[src/rtl/pipeline_hazard_controller_pkg.sv]
// rtl/pipeline_hazard_controller_pkg.sv - shared widths and FSM state type for the hazard controller
package pipeline_hazard_controller_pkg;

    localparam int REGISTER_WIDTH = 32;
    localparam int REG_ADDR_WIDTH = 5;
    localparam int NUM_REGS       = 32;

    typedef enum logic {
        HZ_RUN,
        HZ_FLUSH
    } hazard_state_t;

endpackage

[src/rtl/pipeline_hazard_controller_reg_scoreboard.sv]
// rtl/pipeline_hazard_controller_reg_scoreboard.sv - per-register in-flight write counters with sticky underflow
module pipeline_hazard_controller_reg_scoreboard
    import pipeline_hazard_controller_pkg::*;
#(
    parameter int CNT_WIDTH = 2
) (
    input  logic                      clk,
    input  logic                      rst_n,
    input  logic                      inc_en_i,
    input  logic [REG_ADDR_WIDTH-1:0] inc_rd_i,
    input  logic                      dec_en_i,
    input  logic [REG_ADDR_WIDTH-1:0] dec_rd_i,
    input  logic [REG_ADDR_WIDTH-1:0] rs1_i,
    input  logic [REG_ADDR_WIDTH-1:0] rs2_i,
    input  logic [REG_ADDR_WIDTH-1:0] rd_i,
    output logic [CNT_WIDTH-1:0]      rs1_cnt_o,
    output logic [CNT_WIDTH-1:0]      rs2_cnt_o,
    output logic [CNT_WIDTH-1:0]      rd_cnt_o,
    output logic                      underflow_o
);

    logic [CNT_WIDTH-1:0] cnt_q [NUM_REGS];
    logic [CNT_WIDTH-1:0] cnt_d [NUM_REGS];
    logic                 underflow_q;
    logic                 underflow_d;
    logic                 inc;
    logic                 dec;

    assign inc = inc_en_i & (inc_rd_i != '0);
    assign dec = dec_en_i & (dec_rd_i != '0);

    always_comb begin
        cnt_d       = cnt_q;
        underflow_d = underflow_q;
        if (dec && cnt_q[dec_rd_i] == '0) begin
            underflow_d = 1'b1;
        end
        // An issue and a retire on the same register cancel out.
        if (!(inc && dec && inc_rd_i == dec_rd_i)) begin
            if (inc) begin
                cnt_d[inc_rd_i] = cnt_q[inc_rd_i] + CNT_WIDTH'(1);
            end
            if (dec && cnt_q[dec_rd_i] != '0) begin
                cnt_d[dec_rd_i] = cnt_q[dec_rd_i] - CNT_WIDTH'(1);
            end
        end
        cnt_d[0] = '0;
    end

    always_ff @(posedge clk or negedge rst_n) begin
        if (!rst_n) begin
            for (int i = 0; i < NUM_REGS; i++) begin
                cnt_q[i] <= '0;
            end
            underflow_q <= 1'b0;
        end else begin
            cnt_q       <= cnt_d;
            underflow_q <= underflow_d;
        end
    end

    assign rs1_cnt_o   = cnt_q[rs1_i];
    assign rs2_cnt_o   = cnt_q[rs2_i];
    assign rd_cnt_o    = cnt_q[rd_i];
    assign underflow_o = underflow_q;

endmodule

[src/rtl/pipeline_hazard_controller.sv]
// rtl/pipeline_hazard_controller.sv - issue gating, branch redirect and flush sequencing (optional PIPELINE_HAZARD_PERF_EN counters)
module pipeline_hazard_controller
    import pipeline_hazard_controller_pkg::*;
#(
    parameter int CNT_WIDTH    = 2,
    parameter int FLUSH_CYCLES = 2
) (
    input  logic                      clk,
    input  logic                      rst_n,
    input  logic                      issue_valid_i,
    input  logic [REG_ADDR_WIDTH-1:0] issue_rs1_i,
    input  logic                      issue_rs1_used_i,
    input  logic [REG_ADDR_WIDTH-1:0] issue_rs2_i,
    input  logic                      issue_rs2_used_i,
    input  logic [REG_ADDR_WIDTH-1:0] issue_rd_i,
    input  logic                      issue_rd_we_i,
    input  logic                      downstream_ready_i,
    output logic                      issue_ready_o,
    input  logic                      ex_valid_i,
    input  logic                      branch_taken_i,
    input  logic [REGISTER_WIDTH-1:0] branch_target_i,
    input  logic                      wb_valid_i,
    input  logic                      wb_we_i,
    input  logic [REG_ADDR_WIDTH-1:0] wb_rd_i,
    output logic                      redirect_valid_o,
    output logic [REGISTER_WIDTH-1:0] redirect_target_o,
    output logic                      flush_o,
    output logic                      sb_underflow_o
`ifdef PIPELINE_HAZARD_PERF_EN
    ,
    output logic [31:0]               stall_count_o,
    output logic [31:0]               flush_count_o
`endif
);

    localparam int FCW = (FLUSH_CYCLES > 1) ? $clog2(FLUSH_CYCLES) : 1;
    localparam logic [CNT_WIDTH-1:0] CNT_MAX = {CNT_WIDTH{1'b1}};

    hazard_state_t             state_q, state_d;
    logic [FCW-1:0]            fcnt_q, fcnt_d;
    logic                      redirect_q, redirect_d;
    logic [REGISTER_WIDTH-1:0] target_q, target_d;

    logic [CNT_WIDTH-1:0] rs1_cnt, rs2_cnt, rd_cnt;
    logic                 hazard;
    logic                 branch;
    logic                 fire;

    assign branch = ex_valid_i & branch_taken_i;
    assign hazard = (issue_rs1_used_i & (issue_rs1_i != '0) & (rs1_cnt != '0))
                  | (issue_rs2_used_i & (issue_rs2_i != '0) & (rs2_cnt != '0))
                  | (issue_rd_we_i    & (issue_rd_i  != '0) & (rd_cnt == CNT_MAX));

    assign issue_ready_o = rst_n & (state_q == HZ_RUN) & downstream_ready_i & ~hazard & ~branch;
    assign fire          = issue_valid_i & issue_ready_o;

    pipeline_hazard_controller_reg_scoreboard #(
        .CNT_WIDTH(CNT_WIDTH)
    ) u_scoreboard (
        .clk        (clk),
        .rst_n      (rst_n),
        .inc_en_i   (fire & issue_rd_we_i),
        .inc_rd_i   (issue_rd_i),
        .dec_en_i   (wb_valid_i & wb_we_i),
        .dec_rd_i   (wb_rd_i),
        .rs1_i      (issue_rs1_i),
        .rs2_i      (issue_rs2_i),
        .rd_i       (issue_rd_i),
        .rs1_cnt_o  (rs1_cnt),
        .rs2_cnt_o  (rs2_cnt),
        .rd_cnt_o   (rd_cnt),
        .underflow_o(sb_underflow_o)
    );

    always_comb begin
        state_d    = state_q;
        fcnt_d     = fcnt_q;
        redirect_d = 1'b0;
        target_d   = target_q;
        case (state_q)
            HZ_RUN: begin
                if (branch) begin
                    state_d    = HZ_FLUSH;
                    fcnt_d     = FCW'(FLUSH_CYCLES - 1);
                    redirect_d = 1'b1;
                    target_d   = branch_target_i;
                end
            end
            HZ_FLUSH: begin
                // Branches seen here belong to squashed instructions.
                if (fcnt_q == '0) begin
                    state_d = HZ_RUN;
                end else begin
                    fcnt_d = fcnt_q - FCW'(1);
                end
            end
            default: state_d = HZ_RUN;
        endcase
    end

    always_ff @(posedge clk or negedge rst_n) begin
        if (!rst_n) begin
            state_q    <= HZ_RUN;
            fcnt_q     <= '0;
            redirect_q <= 1'b0;
            target_q   <= '0;
        end else begin
            state_q    <= state_d;
            fcnt_q     <= fcnt_d;
            redirect_q <= redirect_d;
            target_q   <= target_d;
        end
    end

    assign redirect_valid_o  = redirect_q;
    assign redirect_target_o = target_q;
    assign flush_o           = (state_q == HZ_FLUSH);

`ifdef PIPELINE_HAZARD_PERF_EN
    logic [31:0] stall_cnt_q;
    logic [31:0] flush_cnt_q;

    always_ff @(posedge clk or negedge rst_n) begin
        if (!rst_n) begin
            stall_cnt_q <= '0;
            flush_cnt_q <= '0;
        end else begin
            if (issue_valid_i && hazard) begin
                stall_cnt_q <= stall_cnt_q + 32'd1;
            end
            if (redirect_d) begin
                flush_cnt_q <= flush_cnt_q + 32'd1;
            end
        end
    end

    assign stall_count_o = stall_cnt_q;
    assign flush_count_o = flush_cnt_q;
`endif

endmodule

[config.mk]
export PLATFORM = ihp-sg13g2
export DESIGN_NAME = pipeline_hazard_controller
export DESIGN_NICKNAME = d
export VERILOG_FILES = /design/src/rtl/pipeline_hazard_controller_pkg.sv /design/src/rtl/pipeline_hazard_controller_reg_scoreboard.sv /design/src/rtl/pipeline_hazard_controller.sv
export SDC_FILE = /design/constraint.sdc
export NUM_CORES = 1
export LEC_CHECK = 0
export ABC_AREA = 0
export BUFFER_PORTS_ARGS = -buffer_cell sg13g2_buf_2
export CAP_MARGIN = 5
export CORE_MARGIN = 20
export CORE_UTILIZATION = 64
export DETAILED_ROUTE_END_ITERATION = 8
export PLACE_DENSITY = 0.87
export SYNTH_ARGS = -nofsm -noshare
export SYNTH_HDL_FRONTEND = slang
export SYNTH_SLANG_ARGS = --single-unit
[constraint.sdc]
create_clock -name clk -period 3.54 [get_ports clk]
set_input_delay 0.708 -clock clk [delete_from_list [all_inputs] [get_ports clk]]
set_output_delay 0.708 -clock clk [all_outputs]
set_load 0.02 [all_outputs]
==> impl_metrics.py, run 1 <==
metrics = {
    "run_status": {
        "run_status": "finished with violations",
        "violations": "max-fanout violations",
    },
    "job": {
        "drv_cap": 0,
    },
    "synthesis": {
        "ys_warn_count": 1,
        "synth_area_leaders": "dfrbpq_1 (32%), mux2_1 (11%), o21ai_1 (4.6%)",
        "yosysTopAreaCellShare_pct": 31.78,
        "yosysSeqAreaShare_pct": 31.78,
        "synthXorXnorAreaFrac_pct": 0.8648,
        "synth_area_per_cell_sq_um": 14.39,
        "synth_compound_area_share_pct": 16.22,
        "synthesis.instances": 1050,
        "yosysMostFrequentCell": "dfrbpq_1",
        "synth_comb_area_leader": "simple AND/OR/NAND/NOR gates",
        "ys_ff_latch": 98,
        "yosys-top-cells-count": "dfrbpq_1 (98), mux2_1 (88), nor2_1 (76), o21ai_1 (76), nand2_1 (74)",
        "syn_nets": 1113,
        "muxShareOfSynthArea_pct": 13.60,
        "synthSimpleGateAreaFrac_pct": 27.86,
        "yosys_most_used_dff": "dfrbpq_1",
        "synth_top_area_cell": "dfrbpq_1",
        "synth_cell_type_count": 39,
        "synthesis.area_sq_um": 15110,
    },
    "routing": {
        "ant_nets": 0,
        "drtIter0Drc": 1184,
        "wl_per_cell_um": 37.02,
        "firstDrtPassIters": 5,
        "viasPerCell": 8.018,
        "drc": 0,
        "routed_wl_um": 43650,
        "vias": 9453,
    },
    "sta": {
        "min_period_over_period_pct": 90.78,
        "max_freq_mhz": 311.2,
        "skew_ps": 7.659,
        "setup_violations": 0,
        "max_slew_margin_pct": 76.56,
        "fin_crit_ps": 3214,
        "rsz0062_at_grt": "no",
        "tightest_slew_ps": 587.8,
        "slew_viol_final": 0,
        "fin_tns_setup_ps": 0,
        "drv_fanout": 1,
        "finalHoldViolCount": 0,
    },
    "setup_path": {
        "cp_max_fo": 8,
        "start_kind": "input port",
        "crit_type": "input port to primary output",
        "r2r-start": "u_scoreboard.cnt_q[29]",
        "crit_required_ps": 2830,
        "startpoint": "issue_rd_i[1]",
        "end_kind": "primary output",
        "crit_arrival_ps": 2510,
    },
    "clock_network": {
        "h-tree-depth": 4,
        "root_buffer": "buf_8",
        "clkLatencyLatePin_ps": 310,
        "cts-hold-fix-buffers": 0,
        "cts.sinks": 98,
        "post-cts-setup-buffers": 0,
        "ctsResizeCount": 0,
        "ctsLongestPathBuffers": 2,
        "cts_tree": "done",
        "clkTransAtPathRegs_ps": 30,
        "cts_made_buffers": 17,
    },
    "floorplanning": {
        "die_area_sq_um": 37490,
        "rows": 39,
        "chipWidth_um": 193.6,
        "initial_core_util_pct": 66.92,
        "io_pins": 99,
        "die_height_um": 193.6,
        "well_tap_count": 0,
        "coreArea_sq_um": 22570,
    },
    "global_routing": {
        "grt_pass1_wl_um": 63650,
        "grt_pass1_vias": 8672,
        "track_usage_pct": 15.30,
        "grt_overflow": 0,
        "antenna_found_initial": 0,
        "grt_max_degree": 17,
    },
    "power_and_ir_drop": {
        "power.density_nw_per_um2": 227.8,
        "finalPower_mw": 3.736,
        "p_leak_nw": 488.1,
        "vdd_drop_max_uv": 5992,
    },
    "layout": {
        "multi_input_comb_area_sq_um": 8843,
        "area_growth_pct": 8.576,
        "stdcell_area_sq_um": 16400,
        "n_fill_cell": 1035,
        "fin_util_pct": 72.66,
        "nets": 1230,
        "antenna_cells": 0,
        "seqCellArea_sq_um": 4801,
        "drive_gt1_share_pct": 11.54,
        "finalNonFillerCells": 1179,
    },
    "min_path": {
        "min-delay-start": "u_scoreboard.underflow_o",
        "hp-class": "flip-flop to flip-flop",
    },
    "placement": {
        "placed_cells": 1148,
        "port_buffers": 98,
        "place_area_sq_um": 15580,
        "gp_congestion": 0.6313,
        "hpwl_um": 34350,
    },
}
## area by class of cell
| class | instances | area share (%) |
|---|---|---|
| Clock inverter | 14 | 0.4646 |
| Clock buffer | 17 | 4.569 |
| Inverter | 46 | 1.538 |
| Timing Repair Buffer | 206 | 10.24 |
| Multi-Input combinational cell | 798 | 53.92 |
| Sequential cell | 98 | 29.27 |
## worst paths after layout
kind / to / slack (ps) / cells past startpoint
hold reg to reg: u_scoreboard.underflow_o / 280 / 1
setup reg to reg: u_scoreboard.cnt_q[46] / 840 / 9
min in group asynchronous: redirect_target_o[27] / 840 / 2
max in group asynchronous: redirect_target_o[22] / 1720 / 6
hold / removal: u_scoreboard.underflow_o / 280 / 1
setup / recovery: issue_ready_o / 330 / 11
## cell usage in the layout (no fill, tap or decap), types with 28 or more instances in the layout
cell type and count:
a22oi_1 41, mux2_1 88, nand3_1 65, a21o_1 28, a221oi_1 29, nor3_1 37, nand2_1 74, buf_2 102
buf_1 104, and2_1 44, dfrbpq_1 98, nand4_1 37, o21ai_1 76, inv_1 59, nor2_1 76, a21oi_1 53
## per-stage QoR
stage / setup slack (ps) / hold slack [ps]
6_report: 326.2 / 283.2
5_1_grt: 266.7 / 300.2
4_1_cts: 421.3 / 287.5
3_5_place_dp: 352.6 / 277.2
3_3_place_gp: 391.8 / 274.9
2_1_floorplan: 909.6 / 269.8
## flip-flops by register name (all words and copies together), names as in the netlist
name	count
redirect_valid_o	1
fcnt_q	1
flush_o	1
redirect_target_o	32
u_scoreboard.cnt_q	62
u_scoreboard.underflow_o	1
## critical path: stages
cell,delay (ps)
buf_2,120
buf_1,250
inv_1,180
nor2_1,220
a221oi_1,130
o21ai_1,250
or3_1,230
nand2_1,130
o21ai_1,140
inv_1,50
buf_2,100
## logic make-up (layout without fill, tap and decap cells)
family / Yosys count / after routing
muxes: 100 / 100
buffers and inverters: 154 / 283
DFF: 98 / 98
AOI/OAI and AO/OA: 231 / 231
and+or+nand+nor: 458 / 458
xor gates and xnor gates: 9 / 9
## routing by layer
metal | routed length [um] | vias up | global-route usage [%]
Metal5 | 990 | - | 0.3510
Metal4 | 6043 | 95 | 1.223
Metal3 | 18660 | 926 | 23.94
Metal2 | 17960 | 4322 | 37.21
Metal1 | - | 4110 | -
## power by group
part           switching (mW)  internal (mW)
Combinational           0.465          0.330
Clock                   0.359          0.689
Sequential              0.153           1.74
Note: power is estimated with default switching activity, not from simulation.
==> inputs of run 2 (changes only) <==
Settings changed: ABC_AREA 0 to 1, CORE_UTILIZATION 64 to 60, PLACE_DENSITY 0.87 to 0.82.
==> run 2 against run 1 <==
The run still ends with max-fanout violations unresolved. Final cell count rose by 16%. Critical path depth rose by 4. Flip-flop and latch count did not move. Sequential share of layout area rose by 0.80 points. Register-to-register slack improved by 430 ps. Largest power group unchanged. Clock skew rose by 16 ps.
==> impl_metrics.py, run 2 <==
metrics = {
    "run_status": {
        "run_status": "finished with violations",
        "violations": "max-fanout violations",
    },
    "global_routing": {
        "grt_overflow": 0,
        "grt_pass1_wl_um": 55870,
        "grt_max_degree": 17,
        "grt_pass1_vias": 8286,
        "antenna_found_initial": 0,
        "track_usage_pct": 12.70,
    },
    "sta": {
        "holdWs_ps": 280.6,
        "tightest_slew_ps": 415.5,
        "slew_viol_final": 0,
        "max_slew_margin_pct": 83.43,
        "setup_violations": 0,
        "fin_crit_ps": 3061,
        "timing.final.ws_setup_ps": 479.3,
        "min_period_over_period_pct": 86.46,
        "max_freq_mhz": 326.7,
        "finalHoldViolCount": 0,
        "skew_ps": 24.01,
        "drv_fanout": 1,
        "fin_tns_setup_ps": 0,
        "rsz0062_at_grt": "no",
    },
    "placement": {
        "hpwl_um": 29070,
        "port_buffers": 98,
        "place_ws_ps": 468.9,
        "gp_congestion": 0.5947,
    },
    "setup_path": {
        "crit_arrival_ps": 2350,
        "startpoint": "issue_rd_i[1]",
        "crit_type": "input port to primary output",
        "start_kind": "input port",
        "r2r_end": "u_scoreboard.cnt_q[32]",
        "ff2ff_path_depth": 16,
        "r2r_slack_ps": 1270,
        "end_kind": "primary output",
        "r2r-start": "u_scoreboard.cnt_q[32]",
        "cp_max_fo": 8,
        "crit_required_ps": 2830,
    },
    "floorplanning": {
        "die_area_sq_um": 37910,
        "well_tap_count": 0,
        "chipWidth_um": 194.7,
        "rows": 40,
        "coreArea_sq_um": 23300,
        "initial_core_util_pct": 61.64,
        "io_pins": 99,
        "die_height_um": 194.7,
    },
    "clock_network": {
        "cts_tree": "done",
        "clkTransAtPathRegs_ps": 30,
        "cts.sinks": 98,
        "post-cts-setup-buffers": 0,
        "clkLatencyLatePin_ps": 310,
        "root_buffer": "buf_8",
        "h-tree-depth": 4,
        "ctsLongestPathBuffers": 2,
        "ctsResizeCount": 0,
        "cts-hold-fix-buffers": 0,
        "cts_made_buffers": 17,
    },
    "layout": {
        "area_growth_pct": 11.17,
        "drive_gt1_share_pct": 16.34,
        "n_fill_cell": 1248,
        "layout.cells.most_common": "nand2_1",
        "largest-register": "u_scoreboard.cnt_q",
        "nets": 1416,
        "multi_input_comb_area_sq_um": 8208,
        "mostFrequentLayoutCells": "nand2_1 (345), nor2_1 (212), buf_2 (102)",
        "antenna_cells": 0,
        "seqCellArea_sq_um": 4801,
        "largest_register_ff_count": 62,
    },
    "synthesis": {
        "ys_ff_latch": 98,
        "yosys-top-cells-count": "nand2_1 (345), nor2_1 (212), dfrbpq_1 (98)",
        "synth_top_area_cell": "dfrbpq_1",
        "yosysSeqAreaShare_pct": 33.43,
        "yosysTopAreaCellShare_pct": 33.43,
        "synthesis.area_sq_um": 14360,
        "yosys_most_used_dff": "dfrbpq_1",
        "ys_warn_count": 1,
        "synthXorXnorAreaFrac_pct": 0.7076,
        "syn_nets": 1276,
        "synth_area_leaders": "dfrbpq_1 (33%), nand2_1 (17%), nor2_1 (11%)",
        "synth_cell_type_count": 29,
        "synth_compound_area_share_pct": 8.242,
        "yosysMostFrequentCell": "nand2_1",
        "synth_comb_area_leader": "simple AND/OR/NAND/NOR gates",
        "synth_area_per_cell_sq_um": 11.84,
        "synthSimpleGateAreaFrac_pct": 44.16,
        "muxShareOfSynthArea_pct": 4.043,
        "synthesis.instances": 1213,
    },
    "power_and_ir_drop": {
        "power.density_nw_per_um2": 197.5,
        "intPower_mw": 2.504,
        "switching_share_pct": 20.55,
        "finalPower_mw": 3.152,
        "pwr-share-seq_pct": 53.6,
        "p_switching_mw": 0.6479,
        "power_frac_clock_pct": 33.1,
        "vdd_drop_max_uv": 8064,
        "p_leak_nw": 533.0,
        "comb_power_share_pct": 13.3,
    },
    "min_path": {
        "hold_end": "fcnt_q",
        "hp-class": "flip-flop to flip-flop",
        "whs_path_depth": 1,
        "min-delay-start": "flush_o",
    },
    "routing": {
        "ant_nets": 0,
        "vias": 8714,
        "firstDrtPassIters": 5,
        "wl_per_cell_um": 26.83,
        "routed_wl_um": 36630,
        "drc": 0,
        "drtIter0Drc": 632,
        "viasPerCell": 6.384,
    },
    "job": {
        "drv_cap": 0,
    },
}
-- run 2: area by class of cell --
cell class,instances,area share [%]
clock buffer,17,4.694
clock inverter,14,0.4773
multi-input combinational,952,51.41
sequential,98,30.07
inverter,102,3.910
timing repair buffer,182,9.433
-- run 2: stage by stage --
stage | cells | area (sq um) | utilization (%)
after CTS | 1365 | 15960 | 68.53
after global routing | 1365 | 15960 | 68.53
after global placement | 1334 | 15140 | 64.98
final | 1365 | 15960 | 68.53
after detailed placement | 1334 | 15140 | 64.98
after floorplan | 1213 | 14360 | -
-- run 2: worst max-delay path: stages --
cell	delay, ps
buf_2	90
buf_1	150
nor2_1	340
buf_2	240
buf_2	150
a21oi_1	90
nand2_1	50
nand2_1	50
nand2_1	40
nor2_1	40
nand2_1	60
nand3_1	100
nand2_2	60
nor2_2	80
buf_2	120
-- run 2: cells by family (layout without fill, tap and decap cells) --
logic type / count (synthesis) / count (layout)
AO/OA/AOI/OAI: 123 / 123
XOR/XNOR: 7 / 7
buffers and inverters: 163 / 315
flip-flops: 98 / 98
multiplexers: 32 / 32
AND/OR/NAND/NOR: 790 / 790
-- run 2: power groups by stage --
stage	combinational, mW	clock, mW	sequential, mW
floorplan	0.183	0	1.75
global route	0.450	1.10	1.70
finish	0.419	1.04	1.69
CTS	0.418	1.05	1.69
global placement	0.411	0	1.70
detailed placement	0.416	0	1.70
-- run 2: worst max-delay path by stage --
stage | end | slack, ps | cells after the start
after floorplan | issue_ready_o | 1110 | 15
after global placement | u_scoreboard.cnt_q[21] | 540 | 21
after detailed placement | u_scoreboard.cnt_q[32] | 470 | 19
after CTS | issue_ready_o | 560 | 15
after global routing | issue_ready_o | 420 | 15
final | issue_ready_o | 480 | 15
-- run 2: per-layer routing --
layer   part of all wire [%]  global-route usage (%)  wire length (um)
Metal2                    44                   29.81             16080
Metal3                    47                   21.37             17140
Metal4                   8.5                  0.5350              3111
Metal5                  0.82                 0.02726               299
